$ cat src/rtl/bc_pkg.sv
// Character-code constants shared by the display scanner and the game FSM.
`default_nettype none

package bc_pkg;

  localparam int CODE_W     = 5;
  localparam int NUM_DIGITS = 8;

  typedef logic [CODE_W-1:0] code_t;

  // Codes 0x00-0x0F are the hex glyphs; these name the letter/blank codes.
  localparam code_t CH_BLANK = 5'h10;
  localparam code_t CH_J     = 5'h11;
  localparam code_t CH_S     = 5'h12;
  localparam code_t CH_T     = 5'h13;
  localparam code_t CH_U     = 5'h14;
  localparam code_t CH_P     = 5'h15;
  localparam code_t CH_G     = 5'h16;
  localparam code_t CH_L     = 5'h17;
  localparam code_t CH_Y     = 5'h18;
  localparam code_t CH_N     = 5'h19;

endpackage

`default_nettype wire

$ cat src/rtl/char_to_seg.sv
// Combinational character-code to active-low seven-segment decoder.
`default_nettype none

module char_to_seg
  import bc_pkg::*;
(
  input  logic [CODE_W-1:0] code,
  output logic [6:0]        seg
);

  // Patterns are written active-high (bit 0 = a .. bit 6 = g) and inverted once.
  logic [6:0] lit;

  always_comb begin
    lit = 7'h00;
    case (code)
      5'h00:    lit = 7'h3F;
      5'h01:    lit = 7'h06;
      5'h02:    lit = 7'h5B;
      5'h03:    lit = 7'h4F;
      5'h04:    lit = 7'h66;
      5'h05:    lit = 7'h6D;
      5'h06:    lit = 7'h7D;
      5'h07:    lit = 7'h07;
      5'h08:    lit = 7'h7F;
      5'h09:    lit = 7'h6F;
      5'h0A:    lit = 7'h77;
      5'h0B:    lit = 7'h7C;
      5'h0C:    lit = 7'h39;
      5'h0D:    lit = 7'h5E;
      5'h0E:    lit = 7'h79;
      5'h0F:    lit = 7'h71;
      CH_J:     lit = 7'h1E;
      CH_S:     lit = 7'h6D;
      CH_T:     lit = 7'h78;
      CH_U:     lit = 7'h3E;
      CH_P:     lit = 7'h73;
      CH_G:     lit = 7'h3D;
      CH_L:     lit = 7'h38;
      CH_Y:     lit = 7'h6E;
      CH_N:     lit = 7'h54;
      default:  lit = 7'h00;
    endcase
  end

  assign seg = ~lit;

endmodule

`default_nettype wire

$ cat src/rtl/seven_seg_scan.sv
// Eight-digit multiplexed seven-segment scanner with frame-synchronous
// double-buffered loads, per-digit blink and anti-ghosting guard blanking.
`default_nettype none

module seven_seg_scan
  import bc_pkg::*;
#(
  parameter int REFRESH_DIV = 100000,
  parameter int GUARD       = 4,
  parameter int BLINK_DIV   = 50000000
) (
  input  logic                         clock,
  input  logic                         reset,
  input  logic [NUM_DIGITS*CODE_W-1:0] chars_in,
  input  logic [NUM_DIGITS-1:0]        dp_in,
  input  logic [NUM_DIGITS-1:0]        blink_in,
  input  logic                         load,
  output logic [NUM_DIGITS-1:0]        an,
  output logic [6:0]                   seg,
  output logic                         dp,
  output logic                         frame_done
);

  localparam int SLOT_W  = (REFRESH_DIV > 1) ? $clog2(REFRESH_DIV) : 1;
  localparam int BLINK_W = (BLINK_DIV > 1) ? $clog2(BLINK_DIV) : 1;

  logic [SLOT_W-1:0]            slot_cnt;
  logic [2:0]                   idx;
  logic [BLINK_W-1:0]           blink_cnt;
  logic                         blink_phase;

  logic [NUM_DIGITS*CODE_W-1:0] act_chars;
  logic [NUM_DIGITS-1:0]        act_dp;
  logic [NUM_DIGITS-1:0]        act_blink;
  logic [NUM_DIGITS*CODE_W-1:0] pend_chars;
  logic [NUM_DIGITS-1:0]        pend_dp;
  logic [NUM_DIGITS-1:0]        pend_blink;
  logic                         pend_valid;

  logic                         slot_tc;
  logic                         boundary;
  logic                         in_guard;
  logic                         dark;
  logic [CODE_W-1:0]            cur_code;
  logic [6:0]                   cur_seg;

  assign slot_tc  = (slot_cnt == SLOT_W'(REFRESH_DIV - 1));
  assign boundary = slot_tc && (idx == 3'd7);

  generate
    if (GUARD == 0) begin : g_no_guard
      assign in_guard = 1'b0;
    end else begin : g_guard
      assign in_guard = (slot_cnt < SLOT_W'(GUARD));
    end
  endgenerate

  assign dark     = in_guard || (blink_phase && act_blink[idx]);
  assign cur_code = act_chars[idx*CODE_W +: CODE_W];

  char_to_seg u_dec (
    .code (cur_code),
    .seg  (cur_seg)
  );

  always_ff @(posedge clock) begin
    if (reset) begin
      slot_cnt <= '0;
      idx      <= 3'd0;
    end else if (slot_tc) begin
      slot_cnt <= '0;
      idx      <= idx + 3'd1;
    end else begin
      slot_cnt <= slot_cnt + SLOT_W'(1);
    end
  end

  always_ff @(posedge clock) begin
    if (reset) begin
      blink_cnt   <= '0;
      blink_phase <= 1'b0;
    end else if (blink_cnt == BLINK_W'(BLINK_DIV - 1)) begin
      blink_cnt   <= '0;
      blink_phase <= ~blink_phase;
    end else begin
      blink_cnt   <= blink_cnt + BLINK_W'(1);
    end
  end

  // Active data changes only at a frame boundary so no frame mixes old and new.
  always_ff @(posedge clock) begin
    if (reset) begin
      act_chars  <= {NUM_DIGITS{CH_BLANK}};
      act_dp     <= '0;
      act_blink  <= '0;
      pend_chars <= {NUM_DIGITS{CH_BLANK}};
      pend_dp    <= '0;
      pend_blink <= '0;
      pend_valid <= 1'b0;
    end else if (load && boundary) begin
      act_chars  <= chars_in;
      act_dp     <= dp_in;
      act_blink  <= blink_in;
      pend_valid <= 1'b0;
    end else if (load) begin
      pend_chars <= chars_in;
      pend_dp    <= dp_in;
      pend_blink <= blink_in;
      pend_valid <= 1'b1;
    end else if (boundary && pend_valid) begin
      act_chars  <= pend_chars;
      act_dp     <= pend_dp;
      act_blink  <= pend_blink;
      pend_valid <= 1'b0;
    end
  end

  always_ff @(posedge clock) begin
    if (reset) begin
      an         <= '1;
      seg        <= 7'h7F;
      dp         <= 1'b1;
      frame_done <= 1'b0;
    end else begin
      frame_done <= boundary;
      if (dark) begin
        an  <= '1;
        seg <= 7'h7F;
        dp  <= 1'b1;
      end else begin
        an  <= ~(NUM_DIGITS'(1) << idx);
        seg <= cur_seg;
        dp  <= ~act_dp[idx];
      end
    end
  end

endmodule

`default_nettype wire

$ cat config.mk
export PLATFORM = asap7
export DESIGN_NAME = seven_seg_scan
export DESIGN_NICKNAME = d
export VERILOG_FILES = /design/src/rtl/bc_pkg.sv /design/src/rtl/char_to_seg.sv /design/src/rtl/seven_seg_scan.sv
export SDC_FILE = /design/constraint.sdc
export NUM_CORES = 1
export LEC_CHECK = 0
export ABC_CLOCK_PERIOD_IN_PS = 530
export BUFFER_PORTS_ARGS = -buffer_cell BUFx2_ASAP7_75t_R
export CAP_MARGIN = 20
export CORE_ASPECT_RATIO = 0.8
export CORE_MARGIN = 3
export CORE_UTILIZATION = 25
export CORNER = TC
export DETAILED_ROUTE_END_ITERATION = 10
export HOLD_SLACK_MARGIN = 5.0
export SYNTH_ARGS = -nofsm -noshare
export SYNTH_HDL_FRONTEND = slang
export SYNTH_SLANG_ARGS = --single-unit
export TNS_END_PERCENT = 20
$ cat constraint.sdc
# times in ps, capacitances in fF
create_clock -name clock -period 530 [get_ports clock]
set_input_delay 26.5 -clock clock [delete_from_list [all_inputs] [get_ports clock]]
set_output_delay 26.5 -clock clock [all_outputs]
set_load 2 [all_outputs]
$ cat asap7_excerpts/config.mk
# From asap7/config.mk (excerpt)
# A value set with ?= is a default, which the design's own settings replace.
export DONT_USE_CELLS          = *x1p*_ASAP7* *xp*_ASAP7*
export DONT_USE_CELLS          += SDF* ICG*
export PLACE_DENSITY ?= 0.60
export MIN_ROUTING_LAYER       ?= M2
export MIN_CLK_ROUTING_LAYER   ?= M4
export MAX_ROUTING_LAYER       ?= M7
$ cat asap7_excerpts/tech.lef
# From asap7/lef/asap7_tech_1x_201209.lef (excerpt)
LAYER M1
  TYPE ROUTING ;
  DIRECTION VERTICAL ;
  PITCH 0.036 ;
  WIDTH 0.018 ;
END M1
LAYER M2
  TYPE ROUTING ;
  DIRECTION HORIZONTAL ;
  WIDTH 0.018 ;
  PITCH 0.045 0.036 ;
END M2
LAYER M3
  TYPE ROUTING ;
  DIRECTION VERTICAL ;
  PITCH 0.036 ;
  WIDTH 0.018 ;
END M3
LAYER M4
  TYPE ROUTING ;
  DIRECTION HORIZONTAL ;
  PITCH 0.048 ;
  WIDTH 0.024 ;
END M4
LAYER M5
  TYPE ROUTING ;
  DIRECTION VERTICAL ;
  PITCH 0.048 ;
  WIDTH 0.024 ;
END M5
LAYER M6
  TYPE ROUTING ;
  DIRECTION HORIZONTAL ;
  PITCH 0.064 ;
  WIDTH 0.032 ;
END M6
LAYER M7
  TYPE ROUTING ;
  DIRECTION VERTICAL ;
  PITCH 0.064 ;
  WIDTH 0.032 ;
  TYPE ROUTING ;
  DIRECTION VERTICAL ;
END M7
# From asap7/lef/asap7sc7p5t_28_R_1x_220121a.lef (excerpt)
SITE asap7sc7p5t
  CLASS CORE ;
  SIZE 0.054 BY 0.270 ;
END asap7sc7p5t
$ cat asap7_excerpts/setRC.tcl
# From asap7/setRC.tcl (excerpt)
# Resistance in kohm and capacitance in fF, per um of wire. Final timing uses extracted values instead.
set_layer_rc -layer M2 -resistance 4.62311E-02 -capacitance 1.84542E-01
set_layer_rc -layer M3 -resistance 3.63251E-02 -capacitance 1.53955E-01
set_layer_rc -layer M4 -resistance 2.03083E-02 -capacitance 1.89434E-01
set_layer_rc -layer M5 -resistance 1.93005E-02 -capacitance 1.71593E-01
set_layer_rc -layer M6 -resistance 1.18619E-02 -capacitance 1.76146E-01
set_layer_rc -layer M7 -resistance 1.25311E-02 -capacitance 1.47030E-01
set_wire_rc -signal -resistance 3.23151E-02 -capacitance 1.73323E-01
set_wire_rc -clock -resistance 5.13971E-02 -capacitance 1.44549E-01
$ cat asap7_excerpts/cells.lib
/* Parts of the Liberty data used for synthesis and timing (excerpt, values as in the source).
   Cells: for some kinds of gate, the type with the most total area after synthesis (run 1). Some
   cells of the worst setup path after synthesis (run 1) are included. Delay tables are given for
   some arcs of that path. Further tables are examples, with their first few index points only. All
   files have the units and conditions of the first. Everything else is left out. */
/* asap7/lib/NLDM/asap7sc7p5t_AO_RVT_TT_nldm_211120.lib.gz */
library (asap7sc7p5t_AO_RVT_TT_nldm_211120) {
  delay_model : table_lookup;
  capacitive_load_unit (1,ff);
  leakage_power_unit : "1pW";
  time_unit : "1ps";
  voltage_unit : "1V";
  nom_temperature : 25;
  nom_voltage : 0.7;
  operating_conditions (PVT_0P7V_25C) {
    process : 1;
    temperature : 25;
    voltage : 0.7;
  }
  cell (AO221x1_ASAP7_75t_R) {
    area : 0.1458;
    leakage_power () {
      value : 116.07;
    }
    pin (Y) {
      direction : output;
      function : "(A1 * A2) + (B1 * B2) + (C)";
    }
    pin (A1) {
      direction : input;
      capacitance : 0.47191;
    }
    pin (A2) {
      direction : input;
      capacitance : 0.437606;
    }
    pin (B1) {
      direction : input;
      capacitance : 0.517836;
    }
    pin (B2) {
      direction : input;
      capacitance : 0.484954;
    }
    pin (C) {
      direction : input;
      capacitance : 0.481658;
    }
  }
}
/* asap7/lib/NLDM/asap7sc7p5t_INVBUF_RVT_TT_nldm_220122.lib.gz */
library (asap7sc7p5t_INVBUF_RVT_TT_nldm_211120) {
  lu_table_template (delay_template_7x7_x1) {
    variable_1 : input_net_transition;
    variable_2 : total_output_net_capacitance;
  }
  cell (BUFx3_ASAP7_75t_R) {
    area : 0.08748;
    pin (Y) {
      direction : output;
      function : "A";
      timing () {
        related_pin : "A";
        timing_sense : positive_unate;
        timing_type : combinational;
        cell_rise (delay_template_7x7_x1) {
          index_1 ("5, 10, 20, 40, 80, 160, 320");
          index_2 ("1.44, 2.88, 5.76, 11.52, 23.04, 46.08, 92.16");
          values ( \
            "15.3359, 17.743, 21.9643, 29.8402, 45.2127, 75.7325, 136.685", \
            "17.108, 19.5031, 23.7218, 31.6066, 46.9681, 77.5072, 138.462", \
            "20.3993, 22.7706, 26.961, 34.7612, 50.1283, 80.6707, 141.619", \
            "25.6271, 28.069, 32.3295, 40.228, 55.5787, 85.9752, 146.954", \
            "32.6833, 35.2581, 39.5581, 47.4627, 62.842, 93.3083, 154.336", \
            "41.9449, 44.8229, 49.3642, 57.2867, 72.6131, 103.187, 164.469", \
            "53.6869, 56.99, 62.0785, 70.2437, 85.4655, 115.86, 176.886" \
          );
        }
      }
    }
    pin (A) {
      direction : input;
      capacitance : 0.62959;
    }
  }
}
/* asap7/lib/NLDM/asap7sc7p5t_OA_RVT_TT_nldm_211120.lib.gz */
library (asap7sc7p5t_OA_RVT_TT_nldm_211120) {
  cell (OA211x2_ASAP7_75t_R) {
    area : 0.11664;
    leakage_power () {
      value : 158.446;
    }
    pin (Y) {
      direction : output;
      function : "(A1 * B * C) + (A2 * B * C)";
    }
    pin (A1) {
      direction : input;
      capacitance : 0.488092;
    }
    pin (A2) {
      direction : input;
      capacitance : 0.516908;
    }
    pin (B) {
      direction : input;
      capacitance : 0.393812;
    }
    pin (C) {
      direction : input;
      capacitance : 0.404454;
    }
  }
}
/* asap7/lib/NLDM/asap7sc7p5t_SEQ_RVT_TT_nldm_220123.lib */
library (asap7sc7p5t_SEQ_RVT_TT_nldm_220123) {
  power_lut_template (passive_power_template_7x1) {
    variable_1 : input_transition_time;
  }
  cell (DFFHQNx1_ASAP7_75t_R) {
    area : 0.2916;
    leakage_power () {
      value : 229.737;
    }
    pin (QN) {
      direction : output;
      function : "IQN";
    }
    pin (CLK) {
      direction : input;
      capacitance : 0.474736;
      internal_power () {
        when : "(!D * !QN)";
        fall_power (passive_power_template_7x1) {
          index_1 ("5, 10, 20");
          values ( \
            "0.573837, 0.570405, 0.564506" \
          );
        }
      }
    }
    pin (D) {
      direction : input;
      capacitance : 0.558822;
    }
    ff (IQN,IQNN) {
      clocked_on : "CLK";
      next_state : "!D";
    }
  }
}
/* asap7/lib/NLDM/asap7sc7p5t_SIMPLE_RVT_TT_nldm_211120.lib.gz */
library (asap7sc7p5t_SIMPLE_RVT_TT_nldm_211120) {
  lu_table_template (delay_template_7x7_x1) {
    variable_1 : input_net_transition;
    variable_2 : total_output_net_capacitance;
  }
  power_lut_template (power_template_7x7_x1) {
    variable_1 : input_transition_time;
    variable_2 : total_output_net_capacitance;
  }
  cell (NAND2x1_ASAP7_75t_R) {
    area : 0.08748;
    leakage_power () {
      value : 91.2355;
    }
    pin (Y) {
      direction : output;
      function : "(!A) + (!B)";
      internal_power () {
        related_pin : "B";
        rise_power (power_template_7x7_x1) {
          index_1 ("5, 10");
          index_2 ("0.72, 1.44, 2.88");
          values ( \
            "0.193895, 0.201608, 0.207855", \
            "0.186267, 0.19231, 0.1993" \
          );
        }
      }
    }
    pin (A) {
      direction : input;
      capacitance : 0.990183;
    }
    pin (B) {
      direction : input;
      capacitance : 0.990331;
    }
  }
  cell (OR4x1_ASAP7_75t_R) {
    area : 0.10206;
    pin (Y) {
      direction : output;
      function : "(A) + (B) + (C) + (D)";
      timing () {
        related_pin : "D";
        timing_sense : positive_unate;
        timing_type : combinational;
        cell_fall (delay_template_7x7_x1) {
          index_1 ("5, 10, 20, 40, 80, 160, 320");
          index_2 ("0.72, 1.44, 2.88, 5.76, 11.52, 23.04, 46.08");
          values ( \
            "36.674, 40.7448, 47.3437, 58.3922, 78.1093, 115.792, 190.54", \
            "37.6846, 41.7428, 48.3407, 59.393, 79.099, 116.809, 191.546", \
            "39.549, 43.6281, 50.2253, 61.2706, 80.98, 118.685, 193.412", \
            "42.9612, 47.0284, 53.5922, 64.6341, 84.3385, 122.039, 196.768", \
            "47.8582, 52.0525, 58.8766, 70.0989, 89.9795, 127.712, 202.461", \
            "54.7942, 59.236, 66.3184, 77.8726, 98.0583, 136.125, 210.858", \
            "65.7483, 70.5089, 78.165, 90.1969, 110.737, 148.931, 224.166" \
          );
        }
      }
    }
    pin (A) {
      direction : input;
      capacitance : 0.596175;
    }
    pin (B) {
      direction : input;
      capacitance : 0.551855;
    }
    pin (C) {
      direction : input;
      capacitance : 0.547777;
    }
    pin (D) {
      direction : input;
      capacitance : 0.567232;
    }
  }
}
# --- Use of the excerpt's cells after synthesis (run 1) ---
synth_cells_by_type:
  columns: ["cell", "n", "total_area_um2"]
  rows:
  - ["DFFHQNx1", 177, 51.613]
  - ["NAND2x1", 116, 10.148]
  - ["OA211x2", 62, 7.232]
  - ["AO221x1", 47, 6.853]
  - ["OR4x1", 11, 1.123]
  - ["BUFx3", 6, 0.525]
  - ["types not in the excerpt (28)", 516, 45.635]
  - ["all cells", 935, 123.128]

# --- Worst setup path after synthesis (run 1), arc by arc ---
# OpenSTA, ideal clock, no wires.
synth_launch:
  path_kind: "register to register"
  launch_clk_at_ps: 0.0
synth_arcs:
  columns: ["cell", "pins", "edges", "input_transition_ps", "fanout", "load_fF", "arc_delay_ps", "t_out_ps"]
  rows:
  - ["DFFHQNx1", "CLK -> QN", "rise -> fall", 0.0, 5, 3.71, 60.8, 60.8]
  - ["OR5x1", "A -> Y", "fall -> fall", 40.2, 1, 0.63, 44.6, 105.4]
  - ["BUFx3", "A -> Y", "fall -> fall", 15.6, 9, 5.40, 25.9, 131.2]
  - ["OR3x2", "A -> Y", "fall -> fall", 16.7, 6, 4.02, 42.3, 173.5]
  - ["OR4x1", "D -> Y", "fall -> fall", 23.4, 1, 1.20, 42.9, 216.4]
  - ["BUFx6f", "A -> Y", "fall -> fall", 17.6, 6, 5.33, 22.3, 238.7]
  - ["NAND2x2", "B -> Y", "fall -> rise", 10.9, 10, 14.86, 37.8, 276.5]
  - ["BUFx3", "A -> Y", "rise -> rise", 73.7, 10, 6.11, 38.9, 315.4]
  - ["OA211x2", "A2 -> Y", "rise -> rise", 23.6, 1, 0.56, 28.5, 343.8]
synth_capture:
  arrival_ps: 343.8
  required_time_ps: 509.9
  path_slack_ps: 166.0

==> results.ini, run 1 <==
[outcome]
status=finished, final reports clean

[floorplanning]
start_util_pct=25.6
die-area_um2=796
die_x_um=30.8
die_h_um=25.9
ios=76
rows=72
coreArea_um2=482

[global_routing]
grt_max_degree=101
gr-max-usage-layer=M2
use_m3_pct=7.55
grtUsagem4_pct=1.65
grt_pass1_wl_mm=4.32
grt_overflow=0
grt_pass1_vias=8118
use_m2_pct=9.64
grt_usage_pct=4.17

[synth]
seq_area_frac_synth_pct=41.9
synth_area_um2=123
synth_area_leaders=DFFHQNx1 42%, NAND2x1 8.2%, OA211x2 5.9%, AO221x1 5.6%, AO22x1 4.0%
synth-seq-cells=177
synth_top_area_share_pct=41.9
synthArstFlopShare_pct=0
yosys_warnings=1
ys_types=34
synthFlopType=DFFHQNx1
syn_area_per_cell_um2=0.132
syn_inst=935
syn_nets=994
synth_area_leader_cell=DFFHQNx1

[sta]
slew_headroom_pct=40.2
rsz0062_at_grt=no
skew_ps=7.86
fin_crit_sh_pct=85.6
fin_crit_ps=453
fmax_ghz=2.21
worst_pin_slew_ps=191
maxSlewViolCount=0
hold_viol_final=0
finalSetupViolCount=0
finalSetupTns_ps=0

[cts]
cts_max_level=4
cts_sinks=177
post-cts-setup-buffers=0
cts_hold_buf=104
cts_buffer_depth=2
numCtsBuffers=17
cts_root_buf=BUFx8
cts_tree=built
post_cts_resized=0
path_clk_slew_ps=16
clk_latency_ps=82

[power]
pwr_density_cell_nw_per_um2=6620
intPower_mw=0.734
vdd_ir_drop_max_uv=3080
total_leakage_power_nw=130
p_seq_share_pct=43.5
power.switching_mw=0.219
switching_share_pct=23.0
clock_power_share_pct=49.3
comb_power_share_pct=7.2

[worst_setup_path]
cp_num_cells=7
cp.arrival_ps=525
path_delay_family=simple AND/OR/NAND/NOR gates
slowest_delay_ps=73
reg2reg_depth=7
crit_fanout=100
start_kind=flip-flop
worstPathCellList=OR5x1, OR3x2, OR4x1, NAND2x2, BUFx10, NAND2x1, OA211x2
cp.required_ps=602
crit_buf_inv=1
critPathCaptureType=flip-flop
crit_type=reg -> reg
r2r_setup_slack_ps=77
cp_slowest_cell=OR5x1

[placed_design]
dpl.hpwl_mm=1.95
io_buffer_count=75
gp_congestion=0.546

[detailed_routing]
vias=8782
first_pass_iters=4
drt-wirelength-per-cell_um=2.28
m3WireLength_mm=1.27
routed_wirelength_mm=2.80
wl_m2_mm=1.20
drc=0
viasPerCell=7.15
routed-wl-m4_um=198
dr.first_iter.drc_count=296
antenna_left=0

[final_layout]
syn2layout_area_growth_pct=16.9
diodes=0
nFillCells=2100
final_nets=1131
utilization_pct=29.9
drive_gt1_share_pct=34.8

[run]
cap_violations=0

[min_path]
hold_class=in -> reg
whs_path_depth=5

-- stage by stage --
stage / cell area [um^2] / instances / total power [mW] / hold slack [ps] / setup slack [ps]
global placement: 128 / 1093 / 0.481 / 52.2 / 99.0
global route: 144 / 1228 / 0.974 / 5.51 / 64.6
finish: 144 / 1228 / 0.954 / 6.97 / 76.6
CTS: 144 / 1228 / 0.959 / 5.17 / 96.0
detailed placement: 128 / 1093 / 0.482 / 53.7 / 94.5
floorplan: 123 / 935 / 0.471 / 45.9 / 166
-- kinds of logic (layout without fill, tap and decap cells) --
group / after synthesis / count (layout) / share of synthesized area (%)
AOI/OAI and AO/OA: 254 / 254 / 24.9
DFF: 177 / 177 / 41.9
xor gates and xnor gates: 13 / 13 / 1.69
buffers and inverters: 186 / 335 / 9.21
and+or+nand+nor: 305 / 305 / 22.2
-- flip-flops by register name (all words and copies together) (netlist names) --
register,count
dp,1
slot_cnt,17
an,8
pend_valid,1
frame_done,1
blink_phase,1
pend_dp,8
act_dp,8
act_chars,40
seg,7
act_blink,8
pend_blink,8
pend_chars,40
idx,3
blink_cnt,26
-- cells in the mapped netlist, types with 12 or more instances --
| master | instances |
|---|---|
| AND2x2 | 38 |
| OR3x1 | 41 |
| OA211x2 | 62 |
| BUFx2 | 60 |
| NAND2x1 | 116 |
| AO221x1 | 47 |
| AND3x1 | 43 |
| AND4x1 | 16 |
| OR2x2 | 20 |
| NOR2x1 | 12 |
| INVx1 | 114 |
| OA21x2 | 15 |
| AO21x1 | 50 |
| DFFHQNx1 | 177 |
| AO22x1 | 38 |
-- final cells by class --
cell class / count / area, um^2 / share of cell area [%]
Timing Repair Buffer: 190 / 14.2 / 9.90
Tap cell: 144 / 4.20 / 2.92
Sequential cell: 177 / 51.6 / 35.9
Clock inverter: 8 / 1.78 / 1.24
Clock buffer: 23 / 6.93 / 4.81
Inverter: 114 / 5.00 / 3.47
Multi-Input combinational cell: 572 / 60.2 / 41.8
-- tightest hold or removal path: cells and delay by family --
family	cells	cell delay, ps
AO/OA/AOI/OAI	1	26
buffers and inverters	3	41
AND/OR/NAND/NOR	1	9
-- placed cells by master, fill, tap and decap left out, types with 3 or more instances in the layout --
master	Yosys	final
AO32x1	11	11
OR3x1	41	41
BUFx16f	0	16
AO21x1	50	50
OR2x2	20	20
AO221x1	47	47
AO22x1	38	38
AOI21x1	11	11
BUFx2	60	180
XNOR2x2	6	6
OA21x2	15	15
BUFx24	0	3
OR5x1	4	4
NOR2x1	12	12
AND3x1	43	43
NAND2x1	116	116
CKINVDCx6p67	0	3
OAI21x1	10	10
OR4x1	11	11
AOI221x1	3	3
INVx1	114	113
DFFHQNx1	177	177
XOR2x2	7	7
BUFx3	6	8
AND4x1	16	16
AND2x2	38	38
OA211x2	62	62
-- metal layers --
layer | vias to the layer above | share of wire [%]
M1 | 3545 | -
M2 | 4767 | 43
M3 | 370 | 45
M4 | 96 | 7.1
M5 | 4 | 4.5
M6 | 0 | 0
M7 | - | 0
-- path summary, 6_finish.rpt --
path                      start       endpoint
hold / removal     chars_in[29]  act_chars[29]
setup reg to reg    slot_cnt[0]     pend_dp[6]
hold reg to reg   act_chars[20]  act_chars[20]
setup / recovery    slot_cnt[0]     pend_dp[6]
-- power by group through the flow --
stage / registers (mW) / clock network [mW] / logic [mW]
finish: 0.415 / 0.470 / 0.0691
global route: 0.414 / 0.486 / 0.0733
CTS: 0.415 / 0.475 / 0.0694
detailed placement: 0.426 / 0 / 0.0557
global placement: 0.426 / 0 / 0.0553
floorplan: 0.425 / 0 / 0.0461
Note: power is estimated with default switching activity, not from simulation.
==> inputs of run 2 (changes only) <==
- CTS_CLUSTER_SIZE: unset -> 10
- RECOVER_POWER: unset -> 100
==> run 2 against run 1 <==
Against the previous run: sequential share of layout area is essentially flat; routed wire length increased by 0.21%; worst setup slack worse by 1.2 ps; largest cell class unchanged.
==> results.ini, run 2 (synthesized netlist as in run 1, its figures left out) <==
[global_routing]
grt_pass1_vias=8118  ; unchanged
grt_overflow=0  ; unchanged
grt_max_degree=101  ; unchanged
grt_pass1_wl_mm=4.32  ; unchanged
grt_usage_pct=4.17  ; unchanged

[worst_setup_path]
cp.arrival_ps=526  ; was 525 ps
cp.required_ps=602  ; about the same
path_delay_family=simple AND/OR/NAND/NOR gates  ; unchanged
r2r_end=pend_dp[6]  ; unchanged
start_kind=flip-flop  ; unchanged
crit_fanout=100  ; unchanged
crit_type=reg -> reg  ; unchanged
slowest_delay_ps=73  ; about the same
crit_buf_inv=1  ; unchanged
reg2reg_depth=7  ; unchanged
r2r_setup_slack_ps=75  ; was 77 ps
r2r-start=slot_cnt[0]  ; unchanged
worstPathCellList=OR5x1, OR3x1, OR4x1, NAND2x2, BUFx10, NAND2x1, OA211x2  ; was OR5x1, OR3x2, OR4x1, NAND2x2, BUFx10, NAND2x1, OA211x2
cp_slowest_cell=OR5x1  ; unchanged
critPathCaptureType=flip-flop  ; unchanged

[sta]
fin_ws_ps=75.4  ; was 76.6 ps
fin_crit_sh_pct=85.8  ; was 85.6%
hold-worst-slack_ps=5.96  ; was 6.97 ps
maxSlewViolCount=0  ; unchanged
worst_pin_slew_ps=194  ; was 191 ps
rsz0062_at_grt=no  ; unchanged
skew_ps=7.90  ; was 7.86 ps
finalSetupViolCount=0  ; unchanged
hold_viol_final=0  ; unchanged
fmax_ghz=2.20  ; was 2.21 GHz
finalSetupTns_ps=0  ; unchanged
slew_headroom_pct=39.4  ; was 40.2%
fin_crit_ps=455  ; was 453 ps

[final_layout]
drive_gt1_share_pct=34.7  ; was 34.8%
syn2layout_area_growth_pct=16.8  ; was 16.9%
diodes=0  ; unchanged
final_cell_mix=182 x BUFx2, 177 x DFFHQNx1, 116 x NAND2x1  ; was 180 x BUFx2, 177 x DFFHQNx1, 116 x NAND2x1
final_common_cell=BUFx2  ; unchanged
reg.largest.list=act_chars: 40 flops, pend_chars: 40 flops, blink_cnt: 26 flops  ; unchanged
utilization_pct=29.9  ; about the same
final_nets=1131  ; unchanged

[floorplanning]
ios=76  ; unchanged
coreArea_um2=482  ; unchanged
die_x_um=30.8  ; unchanged
rows=72  ; unchanged
die_h_um=25.9  ; unchanged
start_util_pct=25.6  ; unchanged
die-area_um2=796  ; unchanged

[power]
pwr_density_cell_nw_per_um2=6630  ; was 6620 nW/um^2
vdd_ir_drop_max_uv=3080  ; about the same
total_leakage_power_nw=130  ; about the same

[cts]
clk_latency_ps=82  ; about the same
cts_buffer_depth=2  ; unchanged
cts_max_level=4  ; unchanged
path_clk_slew_ps=17  ; was 16 ps
cts_sinks=177  ; unchanged
cts_tree=built  ; unchanged
post_cts_resized=0  ; unchanged
numCtsBuffers=17  ; unchanged
cts_root_buf=BUFx8  ; unchanged

[detailed_routing]
dr.first_iter.drc_count=261  ; was 296
vias=8798  ; was 8782
routed_wirelength_mm=2.81  ; was 2.80 mm
viasPerCell=7.16  ; was 7.15
drc=0  ; unchanged
antenna_left=0  ; unchanged
first_pass_iters=4  ; unchanged
drt-wirelength-per-cell_um=2.29  ; was 2.28 um

[outcome]
status=finished, final reports clean  ; unchanged

[min_path]
min_to=act_chars[29]  ; unchanged
hold_class=in -> reg  ; unchanged
whs_path_depth=5  ; unchanged
min_from=chars_in[29]  ; unchanged

[run]
cap_violations=0  ; unchanged

[placed_design]
io_buffer_count=75  ; unchanged
dpl.hpwl_mm=1.95  ; unchanged
gp_congestion=0.546  ; unchanged
pre_cts_slack_ps=94.5  ; unchanged

-- run 2: cell types whose count changed in the layout (fill, tap and decap cells not counted) --
cell / change
BUFx2: +2
BUFx3: -1
BUFx6f: -1
OR3x1: +1
OR3x2: -1
-- run 2: metal layers --
metal  up-vias  GRT usage (%)  share of wire, %  routed length [um]
M1        3545              -                 -                   -
M2        4806           9.64                43                1220
M3         346           7.55                46                1280
M4          97           1.65               6.6                 185
M5           4           1.57               4.6                 129
M6           0              0                 0                   0
M7           -              0                 0                   0
-- run 2: where the power goes --
part	internal [mW]	total, mW	switching [mW]	leakage, nW
Sequential	0.407	0.415	0.00726	39.0
Combinational	0.0377	0.0692	0.0314	78.6
Clock	0.289	0.470	0.181	12.1
Total	0.734	0.954	0.220	130
-- run 2: worst max path at each step --
stage                 from              to  slack, ps  cells past startpoint
3_3_place_gp   slot_cnt[0]      pend_dp[6]         99                      6
5_1_grt        slot_cnt[0]      pend_dp[3]         60                      7
3_5_place_dp   slot_cnt[0]      pend_dp[3]         95                      6
2_1_floorplan  slot_cnt[0]  pend_chars[26]        166                      8
4_1_cts        slot_cnt[0]      pend_dp[6]         96                      7
6_report       slot_cnt[0]      pend_dp[6]         75                      7
-- run 2: metrics by stage --
stage	cells	cell area, um^2	total power, mW
CTS	1228	144	0.959
floorplan	935	123	0.471
detailed placement	1093	128	0.482
global route	1228	144	0.974
global placement	1093	128	0.481
finish	1228	144	0.954
-- run 2: cell type report --
class / count / area (um^2)
clock buffer: 23 / 6.93
clock inverter: 8 / 1.78
fill: 2104 / 338
inverter: 114 / 5.00
multi-input combinational: 572 / 60.2
sequential: 177 / 51.6
tap: 144 / 4.20
timing repair buffer: 190 / 14.2
-- run 2: timing repair --
action / in CTS / in global routing
hold buffers: 104 / 0
endpoints found under the hold margin: 97 / 0
setup buffers: 0 / 0
-- run 2: worst min-delay path: cells and delay by family --
| kind | cells | cell delay [ps] |
|---|---|---|
| buf+inv | 3 | 41 |
| compound gates | 1 | 26 |
| simple gates | 1 | 9 |
==> inputs of run 3 (changes only) <==
- SYNTH_HIERARCHICAL: unset -> 1
- SYNTH_MINIMUM_KEEP_SIZE: unset -> 0
==> run 3 against run 2 <==
Against the previous run: the flow now finishes with violations (max-slew violations); clock skew up 0.38 ps; via count down 2.3%; register-to-register slack worse by 21 ps; sequential share of layout area up 0.20 points; synthesized area about the same; combinational power down 3%; critical path type unchanged; critical endpoint is now seg[3]; largest power group unchanged.
==> results.ini, run 3 <==
[sta]
worst_pin_slew_ps=322  ; was 194 ps
maxSlewViolCount=16  ; was 0
finalSetupViolCount=0  ; unchanged
skew_ps=8.28  ; was 7.90 ps
fin_crit_ps=476  ; was 455 ps
fin_crit_sh_pct=89.8  ; was 85.8%
slew_headroom_pct=-0.474  ; was 39.4%
finalSetupTns_ps=0  ; unchanged
hold_viol_final=0  ; unchanged
rsz0062_at_grt=no  ; unchanged
fmax_ghz=2.10  ; was 2.20 GHz

[worst_setup_path]
cp_common_cell=NAND2x1
slowest_delay_ps=80  ; was 73 ps
critPathCaptureType=flip-flop  ; unchanged
cp.arrival_ps=540  ; was 526 ps
crit_fanout=27  ; was 100
start_kind=flip-flop  ; unchanged
cp_slowest_cell=DFFHQNx1  ; was OR5x1
path_delay_family=compound AO/OA/AOI/OAI gates  ; was simple AND/OR/NAND/NOR gates
cp.required_ps=595  ; was 602 ps
worstPathCellList=BUFx2, NAND2x1, OA222x2, NAND2x1, OA21x2, INVx1, AND3x1, AO21x1, AO221x1, OR2x2  ; was OR5x1, OR3x1, OR4x1, NAND2x2, BUFx10, NAND2x1, OA211x2
crit_buf_inv=2  ; was 1
crit_type=reg -> reg  ; unchanged

[floorplanning]
die-area_um2=796  ; about the same
die_h_um=25.8  ; was 25.9 um
coreArea_um2=481  ; was 482 um^2
die_x_um=30.8  ; about the same
start_util_pct=25.6  ; about the same
rows=72  ; unchanged
ios=76  ; unchanged

[synth]
yosys_warnings=33  ; was 1
synth_commonest_cells=177 x DFFHQNx1, 152 x NAND2x1, 86 x INVx1, 76 x OR2x2, 65 x OA211x2  ; was 177 x DFFHQNx1, 116 x NAND2x1, 114 x INVx1, 62 x OA211x2, 60 x BUFx2
synth.most_common_cell=DFFHQNx1  ; unchanged
synth_top_area_share_pct=42.0  ; was 41.9%
synthFlopType=DFFHQNx1  ; unchanged
ys_types=42  ; was 34
seq_area_frac_synth_pct=42.0  ; was 41.9%
synth_area_um2=123  ; about the same
syn_area_per_cell_um2=0.133  ; was 0.132 um^2
syn_nets=982  ; was 994
syn_inst=923  ; was 935
synth_area_leaders=DFFHQNx1 42%, NAND2x1 11%, OA211x2 6.2%, OR2x2 5.4%, INVx1 3.1%  ; was DFFHQNx1 42%, NAND2x1 8.2%, OA211x2 5.9%, AO221x1 5.6%, AO22x1 4.0%
synth-seq-cells=177  ; unchanged
synth_area_leader_cell=DFFHQNx1  ; unchanged
synthArstFlopShare_pct=0  ; unchanged

[detailed_routing]
routed-wl-m4_um=243  ; was 185 um
dr.first_iter.drc_count=251  ; was 261
routed_wirelength_mm=2.76  ; was 2.81 mm
antenna_left=0  ; unchanged
first_pass_iters=4  ; unchanged
drt-wirelength-per-cell_um=2.25  ; was 2.29 um
drc=0  ; unchanged
viasPerCell=7.01  ; was 7.16
wl_m2_mm=1.29  ; was 1.22 mm
vias=8596  ; was 8798
m3WireLength_mm=1.14  ; was 1.28 mm

[placed_design]
dpl.hpwl_mm=1.92  ; was 1.95 mm
placed_area_um2=126  ; was 128 um^2
dp_cells=1083  ; was 1093
io_buffer_count=75  ; unchanged
gp_congestion=0.536  ; was 0.546

[global_routing]
grt_max_degree=53  ; was 101
grt_pass1_wl_mm=4.22  ; was 4.32 mm
grt_overflow=0  ; unchanged
grt_usage_pct=4.08  ; was 4.17%
grt_pass1_vias=7778  ; was 8118

[cts]
cts_buffer_depth=2  ; unchanged
cts_tree=built  ; unchanged
cts_root_buf=BUFx8  ; unchanged
cts_max_level=4  ; unchanged
clk_latency_ps=83  ; was 82 ps
cts_sinks=177  ; unchanged
numCtsBuffers=17  ; unchanged
path_clk_slew_ps=15  ; was 17 ps

[power]
pwr_density_cell_nw_per_um2=6860  ; was 6630 nW/um^2
vdd_ir_drop_max_uv=2050  ; was 3080 uV
total_leakage_power_nw=134  ; was 130 nW

[final_layout]
final_nets=1128  ; was 1131
ff_latch_area_um2=51.6  ; unchanged
reg.largest.list=act_chars: 40 flops, pend_chars: 40 flops, blink_cnt: 26 flops  ; unchanged
drive_gt1_share_pct=42.7  ; was 34.7%
final_cells=1226  ; was 1228
final_cell_mix=190 x BUFx2, 177 x DFFHQNx1, 152 x NAND2x1  ; was 182 x BUFx2, 177 x DFFHQNx1, 116 x NAND2x1
final_common_cell=BUFx2  ; unchanged
fin_area_um2=143  ; was 144 um^2
multi_input_area_um2=60.1  ; was 60.2 um^2
nFillCells=2101  ; was 2104
diodes=0  ; unchanged
syn2layout_area_growth_pct=16.3  ; was 16.8%

[run]
cap_violations=0  ; unchanged

[min_path]
hold_class=in -> reg  ; unchanged

[outcome]
status=complete, but fails checks  ; was finished, final reports clean
failed_checks=max-slew violations

[run 3: changes by cell type after synthesis, sizes merged, moves of 12 or more]
| cell | delta |
|---|---|
| AO22 | -36 |
| AO221 | -34 |
| OR2 | +56 |
| AND4 | -12 |
| AO21 | -23 |
| AO32 | +38 |
| AND2 | -13 |
| INV | -25 |
| NAND2 | +35 |
[run 3: cell families after synthesis]
logic type             synth area share [%]
AO/OA/AOI/OAI                          19.5
buffers and inverters                  9.09
flip-flops                             42.0
AND/OR/NAND/NOR                        27.5
XOR/XNOR                               1.96
[run 3: per-layer routing]
metal,GRT usage (%),up-vias,part of all wire [%]
M7,0,-,0
M6,0,0,0
M5,1.21,0,3.3
M1,-,3478,-
M3,6.72,353,41
M4,1.96,76,8.8
M2,10.2,4689,47
[run 3: tightest hold or removal path, stage by stage]
cell    delay (ps)
BUFx2           15
BUFx2           18
OR2x2           21
AO32x1          25
[run 3: cell type report]
cell class	instances	share of cell area, %
Clock buffer	24	5.30
Clock inverter	8	0.867
Inverter	89	2.74
Multi-Input combinational cell	589	42.0
Sequential cell	177	36.1
Tap cell	144	2.94
Timing Repair Buffer	195	10.1
[run 3: where the power goes]
group          internal, mW  leakage, nW  switching [mW]  total (mW)
logic                0.0389         82.2          0.0284      0.0673
clock network         0.317         13.1           0.181       0.498
registers             0.407         39.0         0.00876       0.416
total                 0.763          134           0.218       0.981
[run 3: repair_timing]
item | CTS | global route
gates resized for setup | 0 | 0
endpoints found under the setup margin | 0 | 0
hold endpoints to repair | 113 | 0
hold buffers | 111 | 0
setup buffers | 0 | 0
[run 3: final timing paths]
check / slack [ps] / end / from / cells after the start
worst min register to register: 60 / blink_cnt[14] / blink_cnt[14] / 1
worst max register to register: 54 / seg[3] / idx[1] / 10
worst max-delay path: 54 / seg[3] / idx[1] / 10
worst min-delay path: 10 / act_dp[4] / dp_in[4] / 4
[run 3: per-stage QoR]
stage	hold slack [ps]	util, %	setup slack [ps]	power, mW
detailed placement	60.5	26.3	96.7	0.481
CTS	6.42	29.8	91.7	0.986
global placement	59.4	26.3	103	0.481
finish	9.65	29.7	54.2	0.981
floorplan	45.9	-	116	0.470
global route	8.75	29.7	39.2	1.00
